--- src/rtl/video_pattern_gen.sv ---
// video_pattern_gen: synthesizable video stream source producing do/de/hs/vs
// framing with runtime geometry, pixel pacing, blanking and test pattern.
// Configuration is captured at every frame start; all outputs are registered.
module video_pattern_gen #(
   parameter int PIXEL_WIDTH     = 8,
   parameter int LINE_SIZE_MAX   = 4096,
   parameter int FRAME_CNT_WIDTH = 16
) (
   input  logic                              clk,
   input  logic                              rst,
   input  logic                              en_i,
   input  logic [$clog2(LINE_SIZE_MAX):0]    cfg_width_i,
   input  logic [$clog2(LINE_SIZE_MAX):0]    cfg_height_i,
   input  logic [3:0]                        cfg_de_gap_i,
   input  logic [15:0]                       cfg_hblank_i,
   input  logic [15:0]                       cfg_vblank_i,
   input  logic [1:0]                        cfg_pattern_i,
   input  logic [7:0]                        cfg_step_i,
   input  logic [PIXEL_WIDTH-1:0]            cfg_const_i,
   output logic [PIXEL_WIDTH-1:0]            do_o,
   output logic                              de_o,
   output logic                              hs_o,
   output logic                              vs_o,
   output logic                              busy_o,
   output logic [FRAME_CNT_WIDTH-1:0]        frame_cnt_o
);

   localparam int CW = $clog2(LINE_SIZE_MAX) + 1;

   typedef enum logic [2:0] {
      IDLE,
      VBLANK,
      GAP,
      PIX,
      HBLANK
   } state_t;

   state_t                      state_q, state_d;
   logic [15:0]                 cnt_q, cnt_d;
   logic [CW-1:0]               x_q, x_d, y_q, y_d;
   logic [7:0]                  gx_q, gx_d, gy_q, gy_d;

   logic [CW-1:0]               w_q, w_d, h_q, h_d;
   logic [3:0]                  gap_q, gap_d;
   logic [15:0]                 hb_q, hb_d;
   logic [7:0]                  step_q, step_d;
   logic [1:0]                  pat_q, pat_d;
   logic [PIXEL_WIDTH-1:0]      const_q, const_d;

   logic [PIXEL_WIDTH-1:0]      do_q, do_d;
   logic                        de_q, de_d, hs_q, hs_d, vs_q, vs_d, busy_q, busy_d;
   logic [FRAME_CNT_WIDTH-1:0]  frame_cnt_q, frame_cnt_d;

   logic                        latch, start_pix, frame_done;

   // Next-state logic: frame sequencing, pixel/line counters and config capture.
   // start_pix and latch collect the shared "enter GAP/PIX" and "enter VBLANK"
   // actions so each is described once.
   always_comb begin
      state_d    = state_q;
      cnt_d      = cnt_q;
      x_d        = x_q;
      y_d        = y_q;
      gx_d       = gx_q;
      gy_d       = gy_q;
      w_d        = w_q;
      h_d        = h_q;
      gap_d      = gap_q;
      hb_d       = hb_q;
      step_d     = step_q;
      pat_d      = pat_q;
      const_d    = const_q;
      latch      = 1'b0;
      start_pix  = 1'b0;
      frame_done = 1'b0;

      unique case (state_q)
         IDLE: begin
            if (en_i) latch = 1'b1;
         end
         VBLANK: begin
            if (cnt_q == '0) begin
               x_d       = '0;
               y_d       = '0;
               gx_d      = '0;
               gy_d      = '0;
               start_pix = 1'b1;
            end else begin
               cnt_d = cnt_q - 16'd1;
            end
         end
         GAP: begin
            if (cnt_q == '0) state_d = PIX;
            else             cnt_d   = cnt_q - 16'd1;
         end
         PIX: begin
            if (x_q < w_q - CW'(1)) begin
               x_d       = x_q + CW'(1);
               gx_d      = (gx_q == step_q - 8'd1) ? '0 : gx_q + 8'd1;
               start_pix = 1'b1;
            end else if (y_q < h_q - CW'(1)) begin
               state_d = HBLANK;
               cnt_d   = hb_q - 16'd1;
            end else begin
               frame_done = 1'b1;
               if (en_i) latch   = 1'b1;
               else      state_d = IDLE;
            end
         end
         HBLANK: begin
            if (cnt_q == '0) begin
               y_d       = y_q + CW'(1);
               x_d       = '0;
               gx_d      = '0;
               gy_d      = (gy_q == step_q - 8'd1) ? '0 : gy_q + 8'd1;
               start_pix = 1'b1;
            end else begin
               cnt_d = cnt_q - 16'd1;
            end
         end
         default: state_d = IDLE;
      endcase

      if (start_pix) begin
         if (gap_q != '0) begin
            state_d = GAP;
            cnt_d   = {12'd0, gap_q} - 16'd1;
         end else begin
            state_d = PIX;
         end
      end

      // Zero-valued sizes and blanking lengths are substituted by 1 on capture.
      if (latch) begin
         state_d = VBLANK;
         cnt_d   = (cfg_vblank_i == '0) ? 16'd0 : cfg_vblank_i - 16'd1;
         w_d     = (cfg_width_i  == '0) ? CW'(1) : cfg_width_i;
         h_d     = (cfg_height_i == '0) ? CW'(1) : cfg_height_i;
         gap_d   = cfg_de_gap_i;
         hb_d    = (cfg_hblank_i == '0) ? 16'd1 : cfg_hblank_i;
         step_d  = (cfg_step_i   == '0) ? 8'd1  : cfg_step_i;
         pat_d   = cfg_pattern_i;
         const_d = cfg_const_i;
      end
   end

   // Output decode from the next state so the registered outputs line up with state_q.
   always_comb begin
      de_d        = (state_d == PIX);
      hs_d        = (state_d == IDLE) || (state_d == VBLANK) || (state_d == HBLANK);
      vs_d        = (state_d == IDLE) || (state_d == VBLANK);
      busy_d      = (state_d != IDLE);
      do_d        = do_q;
      frame_cnt_d = frame_cnt_q;
      if (state_d == PIX) begin
         unique case (pat_q)
            2'd0:    do_d = PIXEL_WIDTH'(x_d);
            2'd1:    do_d = PIXEL_WIDTH'(y_d);
            2'd2:    do_d = ((gx_d == '0) && (gy_d == '0)) ? '1 : '0;
            default: do_d = const_q;
         endcase
      end
      if (frame_done) frame_cnt_d = frame_cnt_q + FRAME_CNT_WIDTH'(1);
   end

   // State, counter, captured-config and output registers with synchronous reset.
   always_ff @(posedge clk) begin
      if (rst) begin
         state_q     <= IDLE;
         cnt_q       <= '0;
         x_q         <= '0;
         y_q         <= '0;
         gx_q        <= '0;
         gy_q        <= '0;
         w_q         <= CW'(1);
         h_q         <= CW'(1);
         gap_q       <= '0;
         hb_q        <= 16'd1;
         step_q      <= 8'd1;
         pat_q       <= '0;
         const_q     <= '0;
         do_q        <= '0;
         de_q        <= 1'b0;
         hs_q        <= 1'b1;
         vs_q        <= 1'b1;
         busy_q      <= 1'b0;
         frame_cnt_q <= '0;
      end else begin
         state_q     <= state_d;
         cnt_q       <= cnt_d;
         x_q         <= x_d;
         y_q         <= y_d;
         gx_q        <= gx_d;
         gy_q        <= gy_d;
         w_q         <= w_d;
         h_q         <= h_d;
         gap_q       <= gap_d;
         hb_q        <= hb_d;
         step_q      <= step_d;
         pat_q       <= pat_d;
         const_q     <= const_d;
         do_q        <= do_d;
         de_q        <= de_d;
         hs_q        <= hs_d;
         vs_q        <= vs_d;
         busy_q      <= busy_d;
         frame_cnt_q <= frame_cnt_d;
      end
   end

   assign do_o        = do_q;
   assign de_o        = de_q;
   assign hs_o        = hs_q;
   assign vs_o        = vs_q;
   assign busy_o      = busy_q;
   assign frame_cnt_o = frame_cnt_q;

endmodule

--- config.mk ---
export PLATFORM = ihp-sg13g2
export DESIGN_NAME = video_pattern_gen
export DESIGN_NICKNAME = d
export VERILOG_FILES = /design/src/rtl/video_pattern_gen.sv
export SDC_FILE = /design/constraint.sdc
export NUM_CORES = 1
export LEC_CHECK = 0
export BUFFER_PORTS_ARGS = -buffer_cell sg13g2_buf_4
export CORE_MARGIN = 20
export CORE_UTILIZATION = 35
export DETAILED_ROUTE_END_ITERATION = 7
export PLACE_DENSITY = 0.53
export SLEW_MARGIN = 15
export SYNTH_ARGS = -nofsm -noshare
export SYNTH_HDL_FRONTEND = slang
export SYNTH_SLANG_ARGS = --single-unit
--- constraint.sdc ---
create_clock -name clk -period 2.58 [get_ports clk]
set_clock_uncertainty 0.15 [all_clocks]
set_input_delay 0 -clock clk [delete_from_list [all_inputs] [get_ports clk]]
set_output_delay 0 -clock clk [all_outputs]
set_load 0.05 [all_outputs]
**Word level (Yosys, flattened, before mapping)**

Index checks and enable logic that the tools add are counted.

- Equal/unequal tests: 15
- Order comparisons: 2
- Muxes and demuxes: 46
- Add/sub/neg operators: 12
- Reduce and logical (&&, ||, !) cells: 23

Operators by type and width:

| operator | number |
|---|---|
| 2-to-1 mux 16 bit | 8 |
| 2-to-1 mux 13 bit | 6 |
| 2-to-1 mux 8 bit | 8 |
| one-hot mux 13 bit (2 select lines) | 2 |
| logical NOT 16 bit | 3 |
| subtractor 16 x 1 -> 16 bit (second input constant) | 3 |
| one-hot mux 16 bit (2 select lines) | 1 |
| one-hot mux 8 bit (2 select lines) | 2 |
| adder 13 x 1 -> 13 bit (second input constant) | 2 |
| logical NOT 13 bit | 2 |
| less-than comparator 13 bit | 2 |
| subtractor 13 x 1 -> 13 bit (second input constant) | 2 |
| logical NOT 8 bit | 3 |
| one-hot mux 8 bit (3 select lines) | 1 |
| 2-to-1 mux 3 bit | 6 |
| adder 16 x 1 -> 16 bit (second input constant) | 1 |
| adder 8 x 1 -> 8 bit (second input constant) | 2 |
| equality test 8 bit | 2 |
| equality test 3 x 2 -> 1 bit (second input constant) | 3 |
| 2-to-1 mux 1 bit | 9 |
| one-hot mux 3 bit (3 select lines) | 1 |
| subtractor 8 x 1 -> 8 bit (second input constant) | 1 |
| equality test 3 x 1 -> 1 bit (second input constant) | 2 |
| equality test 3 bit (second input constant) | 2 |
| other kinds (16) | 24 |

- Register bits after elaboration: 153
- Input port bits: 83
- Output and inout port bits: 28
- Word-level logic and storage cells: 119

**Longest topological paths before layout**

Gate-level depths: netlist of the first run.

- Depth in word-level cells: 10
- Depth in mapped cells: 17

**Worst setup path after synthesis of the first run**

OpenSTA, ideal clock, no wires.

- Kind: reg-to-reg
- Start: register w_q[0]
- End: register frame_cnt_q[13], in the netlist frame_cnt_o[13]
- Required time: 2.312 ns
- Slack: 0.193 ns
- Data arrival time: 2.119 ns
- Stages on the path, launching flop included: 16
- Setup time: 0.118 ns
- Period minus slack after synthesis: 2.387 ns
- Cells stage by stage: dfrbpq_1 buf_8 or4_1 buf_4 or3_1 xnor2_1 a221oi_1 and4_1 a221oi_1 buf_4 nor4_2 and4_1 buf_8 and2_2 nand3_1 mux2_1

- Word-level cells in the longest chain between the ends: 4

Ends and longest elaborated chain:

| item | RTL line | text |
|---|---|---|
| from (decl) | 43 | `logic [CW-1:0] w_q, w_d, h_q, h_d;` |
| from (signal assigned) | 195 | `w_q <= w_d;` |
| subtractor 13 x 1 -> 13 bit | 97 | `if (x_q < w_q - CW'(1)) begin` |
| less-than comparator 13 bit | 97 |  |
| 2-to-1 mux 1 bit | 97 |  |
| 2-to-1 mux 1 bit | 77 | `unique case (state_q)` |
| to (signal assigned) | 207 | `frame_cnt_q <= frame_cnt_d;` |
| to (decl) | 52 | `logic [FRAME_CNT_WIDTH-1:0] frame_cnt_q, frame_cnt_d;` |

Every way passes these cells.
A chain may end at the register's enable or synchronous reset.

**Worst setup path after layout of the first run**

- Start: register w_q[1]
- End: register cnt_q[2]

- Word-level cells in the longest chain between the ends: 7
- Elaborated cells between the ends (all ways): 11
- Those cells by class: add/sub: 1; order compare: 1; mux: 9

Ends and longest elaborated chain:

| item | RTL line | text |
|---|---|---|
| subtractor 13 x 1 -> 13 bit * | 97 |  |
| less-than comparator 13 bit * | 97 |  |
| 2-to-1 mux 16 bit | 97 |  |
| one-hot mux 16 bit (2 select lines) | 77 |  |
| 2-to-1 mux 16 bit | 125 | `if (gap_q != '0) begin` |
| 2-to-1 mux 16 bit | 124 | `if (start_pix) begin` |
| 2-to-1 mux 16 bit * | 134 | `if (latch) begin` |
| to (signal assigned) | 190 | `cnt_q <= cnt_d;` |
| to (decl) | 39 | `logic [15:0] cnt_q, cnt_d;` |

Mark *: on every way between the ends. The rest lies on a longest branch, timed or not.

==> results of run 1 <==
-- state kept, by name (all words and copies together) (netlist names), 4 cells and up --
register	cells
cnt_q	16
frame_cnt_o	16
hb_q	16
h_q	13
w_q	13
x_q	13
y_q	13
const_q	8
do_o	8
gx_q	8
gy_q	8
step_q	8
gap_q	4
-- how the worst max path moves through the flow --
stage | end | slack [ns] | startpoint
floorplan | frame_cnt_o[13] | 0.19 | w_q[0]
global placement | do_o[3] | 0.08 | w_q[1]
detailed placement | cnt_q[5] | 0.03 | w_q[1]
CTS | cnt_q[5] | 0.009 | w_q[1]
global route | h_q[8] | -0.04 | w_q[1]
finish | cnt_q[2] | 0.13 | w_q[1]
-- cell usage in the layout, fill, tap and decap left out, types with 28 or more instances in the layout --
master / instances
nand2_1: 192
tiehi: 153
dfrbpq_1: 150
a21oi_1: 123
buf_4: 122
nor2_1: 109
buf_1: 107
o21ai_1: 98
dlygate4sd3_1: 95
inv_1: 61
nor3_1: 40
nand3_1: 39
buf_8: 38
xnor2_1: 37
a221oi_1: 36
nand2b_1: 36
nor2b_1: 30
a22oi_1: 30
nor4_1: 29
xor2_1: 29
and2_1: 28
-- critical path, stage by stage (launching register included) --
cell      delay [ns]
dfrbpq_1        0.20
or4_1           0.27
buf_1           0.10
nor4_2          0.12
o21ai_1         0.09
a221oi_1        0.16
and4_1          0.19
a221oi_1        0.08
buf_4           0.12
buf_1           0.10
nor3_1          0.33
nand2_1         0.15
o21ai_1         0.07
a221oi_1        0.06
o21ai_1         0.11
-- per-layer routing --
metal,vias to the layer above,share of wire
Metal4,0,0.015
Metal2,4530,0.56
Metal5,-,0
Metal3,142,0.43
Metal1,5451,-
-- power by group through the flow --
stage	Sequential [W]	Clock, W	Combinational (W)
after CTS	0.00346	0.00274	0.00111
after global routing	0.00347	0.00285	0.00125
after global placement	0.00348	0	0.00100
after detailed placement	0.00349	0	0.00101
after floorplan	0.00346	0	0.000727
final	0.00346	0.00270	0.00114
-- what timing repair did --
action	in CTS	in global routing
endpoints found under the hold margin	85	0
setup endpoints to repair	0	89
gates resized for setup	0	28
hold buffers	95	0
setup buffers	0	15
-- cell type report --
type,instances,area (um^2),share of cell area
multi-input combinational,1010,10000,0.403
sequential,153,7500,0.302
timing repair buffer,348,4390,0.177
clock buffer,49,1500,0.0605
tie,153,1110,0.0447
inverter,54,294,0.0118
clock inverter,7,38.1,0.00153
-- cell families (layout without fill, tap and decap cells) --
group,count (synthesis),in the layout,share of synthesized area
AOI/OAI and AO/OA,306,306,0.163
xor gates and xnor gates,66,66,0.0504
buffers and inverters,198,458,0.0805
DFF,153,153,0.395
muxes,26,26,0.0248
other,1,153,0.000382
and+or+nand+nor,612,612,0.286
-- stage by stage --
step	power, W	setup slack [ns]
finish	0.00730	0.129
CTS	0.00731	0.00865
global placement	0.00449	0.0788
global route	0.00758	-0.0373
floorplan	0.00418	0.193
detailed placement	0.00450	0.0258
==> results_dict.tcl, run 1 <==
set metrics [dict create \
    status "finished with violations" \
    violations "max-fanout violations" \
    timing.final.max_slew_violations 0 \
    final-hold-violation-count 0 \
    netlist_top_cells_area "dfrbpq_1, nand2_1, a21oi_1" \
    nets 1852 \
    hold_depth 4 \
    crit_path_max_fanout 5 \
    ant_nets 0 \
    post-route-period-util 0.950 \
    coreArea_um2 52800 \
    first_global_vias 10400 \
    whs_ns 0.0330 \
    ir_drop_uv 8730 \
    grtUsagemetal4 0 \
    cts_num_sinks 153 \
    drv_cap 0 \
    die_h_um 273 \
    critPathRequiredTime_ns 2.67 \
    synthFlopType "dfrbpq_1" \
    max_slew_margin 0.815 \
    synth_cell_types 35 \
    max_freq_mhz 408 \
    drv_fanout 1 \
    h-tree-depth 5 \
    critical_path_arrival_ns 2.54 \
    wl_metal4_um 645 \
    p_seq_frac 0.474 \
    r2r-start "w_q[1]" \
    busiest_layer "Metal2" \
    fillers 3203 \
    worst-r2r-setup-slack_ns 0.13 \
    synth_warnings 1 \
    drt-metal2-wl_um 23700 \
    n_antenna_cell 0 \
    crit_type "flop to flop" \
    comb_power_share 0.156 \
    drt_iter0_markers 516 \
    vias 10100 \
    cts_tree "done" \
    tightest_slew_ns 0.465 \
    path_clk_slew_ns 0.03 \
    grt_use_metal3 0.118 \
    syn-cell-area_um2 19000 \
    grt_usage 0.0744 \
    syn_inst 1362 \
    hold_end "w_q[12]" \
    dieArea_um2 74500 \
    grt_pass1_wl_um 66000 \
    layout-drive-gt1-share 0.124 \
    tns_ns 0 \
    clock_latency_ns 0.37 \
    cts_buffers 49 \
    final_area_um2 24900 \
    gp_congestion 0.521 \
    endpoint_kind "flop" \
    post_drt_wl_per_cell_um 23.9 \
    power_density_nw_per_um2 294 \
    cts_root_buffer "buf_8" \
    min_from "cfg_width_i[12]" \
    start_util 0.360 \
    port_buffers 110 \
    avgSynthCellArea_um2 13.9 \
    synth_common_cells "nand2_1, dfrbpq_1, a21oi_1" \
    internal-power_w 0.00576 \
    placed_cells 1609 \
    power.net_switching_w 0.00154 \
    placement.cell_area_um2 21500 \
    area_growth_pct 30.8 \
    period_minus_slack_ns 2.45 \
    wl_metal3_um 18100 \
    p_leak_nw 1890 \
    nWellTaps 0 \
    finalSetupViolCount 0 \
    wirelength_um 42400 \
    hold_class "input pin to flop" \
    routed_via_density 5.71 \
    first_pass_iters 5 \
    r2r_end "cnt_q[2]" \
    chipWidth_um 273 \
    io_pins 111 \
    rows 60 \
    rsz0062_at_grt "yes" \
    fin_util 0.471 \
    antenna_found_initial 0 \
    cts_max_path_buffers 3 \
    grt_use_metal2 0.187 \
    stdcell_count 1774 \
    start_kind "flop" \
    swShare 0.211 \
    grt-ovfl-total 0 \
    seq_area_frac_synth 0.395 \
    rr_worst_depth 14 \
    ys_seq_elements 153 \
    grt_start_max_net_pins 17 \
    synth_top_cell_area_share 0.395 \
    pwr-share-clk 0.370 \
    synth_top_area_cell "dfrbpq_1" \
    drc_errors 0 \
    place_hpwl_um 32800 \
    yosysMostFrequentCell "nand2_1" \
]
No activity file was read; power rests on OpenSTA's default activity.
==> inputs of run 2 (changes only) <==
--- a/config.mk
+++ b/config.mk
@@ -5,10 +5,12 @@
 export SDC_FILE = /design/constraint.sdc
 export NUM_CORES = 1
 export LEC_CHECK = 0
+export ABC_CLOCK_PERIOD_IN_PS = 2580
 export BUFFER_PORTS_ARGS = -buffer_cell sg13g2_buf_4
-export CORE_MARGIN = 20
+export CORE_MARGIN = 22
 export CORE_UTILIZATION = 35
 export DETAILED_ROUTE_END_ITERATION = 7
+export MAX_ROUTING_LAYER = Metal4
 export PLACE_DENSITY = 0.53
 export SLEW_MARGIN = 15
 export SYNTH_ARGS = -nofsm -noshare
==> results_dict.tcl, run 2 (synthesized netlist as in run 1, its figures left out) <==
set metrics [dict create \
    status "finished with violations" \
    violations "max-fanout violations" \
    final-hold-violation-count 0 \
    tightest_slew_ns 0.387 \
    busiest_layer "Metal2" \
    start_util 0.354 \
    chipWidth_um 277 \
    drv_cap 0 \
    gp_congestion 0.647 \
    worst-r2r-setup-slack_ns 0.11 \
    critPathRequiredTime_ns 2.68 \
    rr_worst_depth 15 \
    port_buffers 110 \
    grtUsagemetal4 0.00129 \
    ant_nets 0 \
    layout_common_cells "nand2_1, tiehi, dfrbpq_1" \
    grt_use_metal3 0.115 \
    power_density_nw_per_um2 293 \
    place_ws_ns -0.0948 \
    h-tree-depth 5 \
    r2r-start "w_q[0]" \
    n_antenna_cell 0 \
    final_common_cell "nand2_1" \
    placed_cells 1613 \
    antenna_found_initial 0 \
    cts_root_buffer "buf_8" \
    drc_errors 0 \
    finalSetupViolCount 0 \
    layout-drive-gt1-share 0.127 \
    first_global_vias 10700 \
    area_growth_pct 32.5 \
    die_h_um 277 \
    cts_num_sinks 153 \
    stdcell_count 1801 \
    timing.final.max_slew_violations 0 \
    grt_use_metal2 0.195 \
    grt_usage 0.104 \
    start_kind "flop" \
    io_pins 111 \
    rows 61 \
    hold_class "input pin to flop" \
    first_pass_iters 5 \
    wirelength_um 43600 \
    cts_tree "done" \
    dieArea_um2 76700 \
    nWellTaps 0 \
    tns_ns 0 \
    crit_path_max_fanout 6 \
    routed_via_density 5.71 \
    p_leak_nw 1930 \
    critical_path_arrival_ns 2.56 \
    clock_latency_ns 0.38 \
    max_freq_mhz 405 \
    period_minus_slack_ns 2.47 \
    place_hpwl_um 33100 \
    min_from "cfg_const_i[5]" \
    drv_fanout 1 \
    hold_end "const_q[5]" \
    coreArea_um2 53700 \
    nets 1879 \
    drt_iter0_markers 465 \
    post_drt_wl_per_cell_um 24.2 \
    cts_buffers 49 \
    ir_drop_uv 4200 \
    path_clk_slew_ns 0.03 \
    hold_depth 4 \
    max_slew_margin 0.845 \
    r2r_end "cnt_q[6]" \
    post-route-period-util 0.956 \
    whs_ns 0.0334 \
    endpoint_kind "flop" \
    grt_start_max_net_pins 17 \
    grt_pass1_wl_um 69400 \
    fin_util 0.469 \
    grt-ovfl-total 0 \
    rsz0062_at_grt "yes" \
    setup_slack_ns 0.114 \
    cts_max_path_buffers 3 \
    vias 10300 \
    crit_type "flop to flop" \
]
## run 2: critical path: stages (launching register included)
cell	delay [ns]
dfrbpq_2	0.19
or4_1	0.26
buf_1	0.10
nor4_2	0.11
o21ai_1	0.10
a221oi_1	0.18
and4_1	0.19
a221oi_1	0.09
buf_8	0.11
nor3_2	0.16
a21o_2	0.22
nand3_1	0.11
buf_4	0.12
buf_1	0.08
nand2b_1	0.10
o21ai_1	0.04
## run 2: timing repair
item,4_1_cts,5_1_grt
setup buffers,6,25
pin swaps,5,23
gates resized for setup,5,40
gates cloned,0,0
endpoints found under the hold margin,94,1
setup endpoints to repair,46,103
hold buffers,100,1
## run 2: stage by stage
stage,cell area [um^2],power (W)
2_1_floorplan,20100,0.00418
3_3_place_gp,21500,0.00449
3_5_place_dp,21500,0.00450
4_1_cts,24800,0.00735
5_1_grt,25200,0.00766
6_report,25200,0.00738
## run 2: worst max-delay path by stage
stage                start               to  slack, ns  cells after the start
floorplan           w_q[0]  frame_cnt_o[13]       0.19                     15
global placement    w_q[0]           w_q[6]      -0.07                     13
detailed placement  w_q[0]           w_q[6]      -0.09                     13
CTS                 w_q[3]          do_o[5]     0.0009                     13
global route        w_q[0]         cnt_q[6]      -0.08                     15
finish              w_q[0]         cnt_q[6]       0.11                     15
## run 2: layout make-up
cell class | instances | area (um^2)
Clock inverter | 7 | 38.1
Tie cell | 153 | 1110
Fill cell | 3249 | 28500
Clock buffer | 49 | 1500
Sequential cell | 153 | 7500
Timing Repair Buffer | 375 | 4680
Inverter | 54 | 294
Multi-Input combinational cell | 1010 | 10000
## run 2: report_power, final
group          total (W)  switching, W  internal [W]
Combinational    0.00117      0.000603      0.000570
Sequential       0.00346     0.0000889       0.00337
Clock            0.00274      0.000893       0.00185
Total            0.00738       0.00158       0.00579
## run 2: routing by layer
metal | vias to the layer above | wire [um] | part of all wire
Metal1 | 5507 | - | -
Metal2 | 4618 | 24800 | 0.57
Metal3 | 153 | 17900 | 0.41
Metal4 | 0 | 832 | 0.019
Metal5 | - | 0 | 0
==> inputs of run 3 (changes only) <==
--- a/config.mk
+++ b/config.mk
@@ -5,13 +5,14 @@
 export SDC_FILE = /design/constraint.sdc
 export NUM_CORES = 1
 export LEC_CHECK = 0
+export ABC_AREA = 1
 export ABC_CLOCK_PERIOD_IN_PS = 2580
 export BUFFER_PORTS_ARGS = -buffer_cell sg13g2_buf_4
 export CORE_MARGIN = 22
 export CORE_UTILIZATION = 35
 export DETAILED_ROUTE_END_ITERATION = 7
 export MAX_ROUTING_LAYER = Metal4
-export PLACE_DENSITY = 0.53
+export PLACE_DENSITY = 0.54
 export SLEW_MARGIN = 15
 export SYNTH_ARGS = -nofsm -noshare
 export SYNTH_HDL_FRONTEND = slang
==> results_dict.tcl, run 3 <==
set metrics [dict create \
    status "finished with violations" \
    violations "max-fanout violations, negative setup slack" \
    max_slew_margin 0.873 \
    routed_via_density 5.16 \
    die_h_um 265 \
    path_buf_inv 5 \
    finalSetupViolCount 8 \
    whs_ns 0.0659 \
    cts_tree "done" \
    setup_slack_ns -0.0567 \
    p_seq_frac 0.478 \
    critPathRequiredTime_ns 2.68 \
    grt_usage 0.104 \
    first_global_vias 9783 \
    post_drt_wl_per_cell_um 22.0 \
    place_hpwl_um 30900 \
    timing.final.max_slew_violations 0 \
    nets 1888 \
    fillers 2920 \
    yosysMostFrequentCell "inv_1" \
    tightest_slew_ns 0.319 \
    antenna_found_initial 0 \
    stdcell_count 1810 \
    ir_drop_uv 4650 \
    critical_path_arrival_ns 2.73 \
    avgSynthCellArea_um2 13.6 \
    pwr-share-clk 0.370 \
    final-hold-violation-count 0 \
    seq_area_frac_synth 0.438 \
    layout_common_cells "inv_1, tiehi, dfrbpq_1" \
    grt_pass1_wl_um 62200 \
    ant_nets 0 \
    post-route-period-util 1.02 \
    synth_common_cells "inv_1, nand2_1, dfrbpq_1" \
    worst-r2r-setup-slack_ns -0.06 \
    synth_warnings 1 \
    drv_fanout 1 \
    swShare 0.206 \
    hold_class "input pin to flop" \
    port_buffers 110 \
    drt_iter0_markers 330 \
    wirelength_um 39800 \
    clock_latency_ns 0.37 \
    cts_max_path_buffers 3 \
    cts_num_sinks 153 \
    crit_family "simple AND/OR/NAND/NOR gates" \
    rsz0062_at_grt "yes" \
    endpoint_kind "flop" \
    power.net_switching_w 0.00150 \
    power_density_nw_per_um2 297 \
    multi_input_area_um2 8430 \
    period_minus_slack_ns 2.64 \
    cts_buffers 49 \
    coreArea_um2 48400 \
    syn_inst 1262 \
    path_clk_slew_ns 0.03 \
    area_growth_pct 42.9 \
    chipWidth_um 265 \
    rows 58 \
    max_freq_mhz 379 \
    synth_top_cell_area_share 0.438 \
    syn-cell-area_um2 17100 \
    comb_power_share 0.152 \
    netlist_top_cells_area "dfrbpq_1, o21ai_1, nand2_1" \
    critical-path-max-stage-delay_ns 0.18 \
    final_common_cell "inv_1" \
    start_util 0.354 \
    crit_path_frequent_cell "nand3_1" \
    synthFlopType "dfrbpq_1" \
    grt_start_max_net_pins 17 \
    internal-power_w 0.00577 \
    total_power_w 0.00727 \
    crit_type "flop to flop" \
    drv_cap 0 \
    synth_cell_types 33 \
    layout-drive-gt1-share 0.177 \
    regArea_um2 7500 \
    crit_path_max_fanout 8 \
    crit_chain "nor2_2 -> nand3_1 -> nor3_2 -> nand3_1 -> buf_4 -> inv_4 -> nand3_1 -> buf_2 -> xnor2_1 -> a21oi_1 -> nand2_1 -> nand2_2 -> nand2_2 -> nand2_2 -> buf_8 -> nand3_1 -> nor3_2 -> nand3_1 -> a21oi_2 -> nor2_1 -> nor2_2 -> nand3_1 -> buf_8 -> a21oi_2" \
    cts_root_buffer "buf_8" \
    gp_congestion 0.685 \
    synth_top_area_cell "dfrbpq_1" \
    dieArea_um2 70300 \
    nWellTaps 0 \
    slowest_stage "dfrbpq_2" \
    p_leak_nw 1640 \
    h-tree-depth 5 \
    grt-ovfl-total 0 \
    start_kind "flop" \
    ys_seq_elements 153 \
    n_antenna_cell 0 \
    drc_errors 0 \
    vias 9338 \
    placed_cells 1631 \
    first_pass_iters 4 \
    io_pins 111 \
]
==> run 3: metal layers <==
metal   vias to the layer above  wire length (um)  GRT usage
Metal5                        -                 0          -
Metal3                      122             17800      0.124
Metal2                     4031             21300      0.184
Metal1                     5185                 -          -
Metal4                        0               680          0
==> run 3: cells by family (layout without fill, tap and decap cells) <==
logic type             Yosys count  count (layout)  share of synthesized area
AND/OR/NAND/NOR                483             483                      0.233
AO/OA/AOI/OAI                  328             328                      0.184
buffers and inverters          225             621                     0.0834
flip-flops                     153             153                      0.438
XOR/XNOR                        72              72                     0.0610
other                            1             153                   0.000424
==> run 3: worst paths after layout <==
path / from / endpoint / depth (start not counted)
setup / recovery: w_q[1] / do_o[5] / 24
hold / removal: cfg_const_i[0] / const_q[0] / 4
setup reg to reg: w_q[1] / do_o[5] / 24
hold reg to reg: const_q[0] / const_q[0] / 2
==> run 3: worst register-to-register path: stages, from the launching register on <==
cell and delay, ns:
dfrbpq_2 0.18, nor2_2 0.06, nand3_1 0.11, nor3_2 0.12, nand3_1 0.10, buf_4 0.10, inv_4 0.02, nand3_1 0.10
buf_2 0.11, xnor2_1 0.11, a21oi_1 0.09, nand2_1 0.07, nand2_2 0.04, nand2_2 0.05, nand2_2 0.05, buf_8 0.08
nand3_1 0.10, nor3_2 0.13, nand3_1 0.17, a21oi_2 0.12, nor2_1 0.07, nor2_2 0.06, nand3_1 0.13, buf_8 0.13
a21oi_2 0.06
==> run 3: area by class of cell <==
class,count,share of cell area
clock inverters,7,0.00156
clock buffers,49,0.0615
multi-input cells,883,0.345
flip-flops and latches,153,0.307
inverters,174,0.0404
tie cells,153,0.0454
repair buffers,391,0.200
==> run 3: through the flow <==
stage	utilization	TNS (ns)	cell area, um^2	worst slack (ns)
2_1_floorplan	-	-0.144	18300	-0.0381
3_3_place_gp	0.427	-1.38	20700	-0.0903
3_5_place_dp	0.428	-4.82	20700	-0.174
4_1_cts	0.496	-0.213	24000	-0.0353
5_1_grt	0.505	-18.76	24500	-0.336
6_report	0.505	-0.398	24500	-0.0567
==> run 3: power groups by stage <==
stage / combinational (W) / clock (W) / sequential (W)
detailed placement: 0.000944 / 0 / 0.00350
floorplan: 0.000602 / 0 / 0.00349
CTS: 0.00106 / 0.00274 / 0.00347
finish: 0.00111 / 0.00269 / 0.00347
global route: 0.00123 / 0.00285 / 0.00348
global placement: 0.000935 / 0 / 0.00350
==> run 3: timing repair <==
action	in CTS	in global routing
hold endpoints to repair	106	1
setup endpoints to repair	75	116
hold buffers	94	1
resized for setup	11	86
setup buffers	17	16
pin swaps	26	37
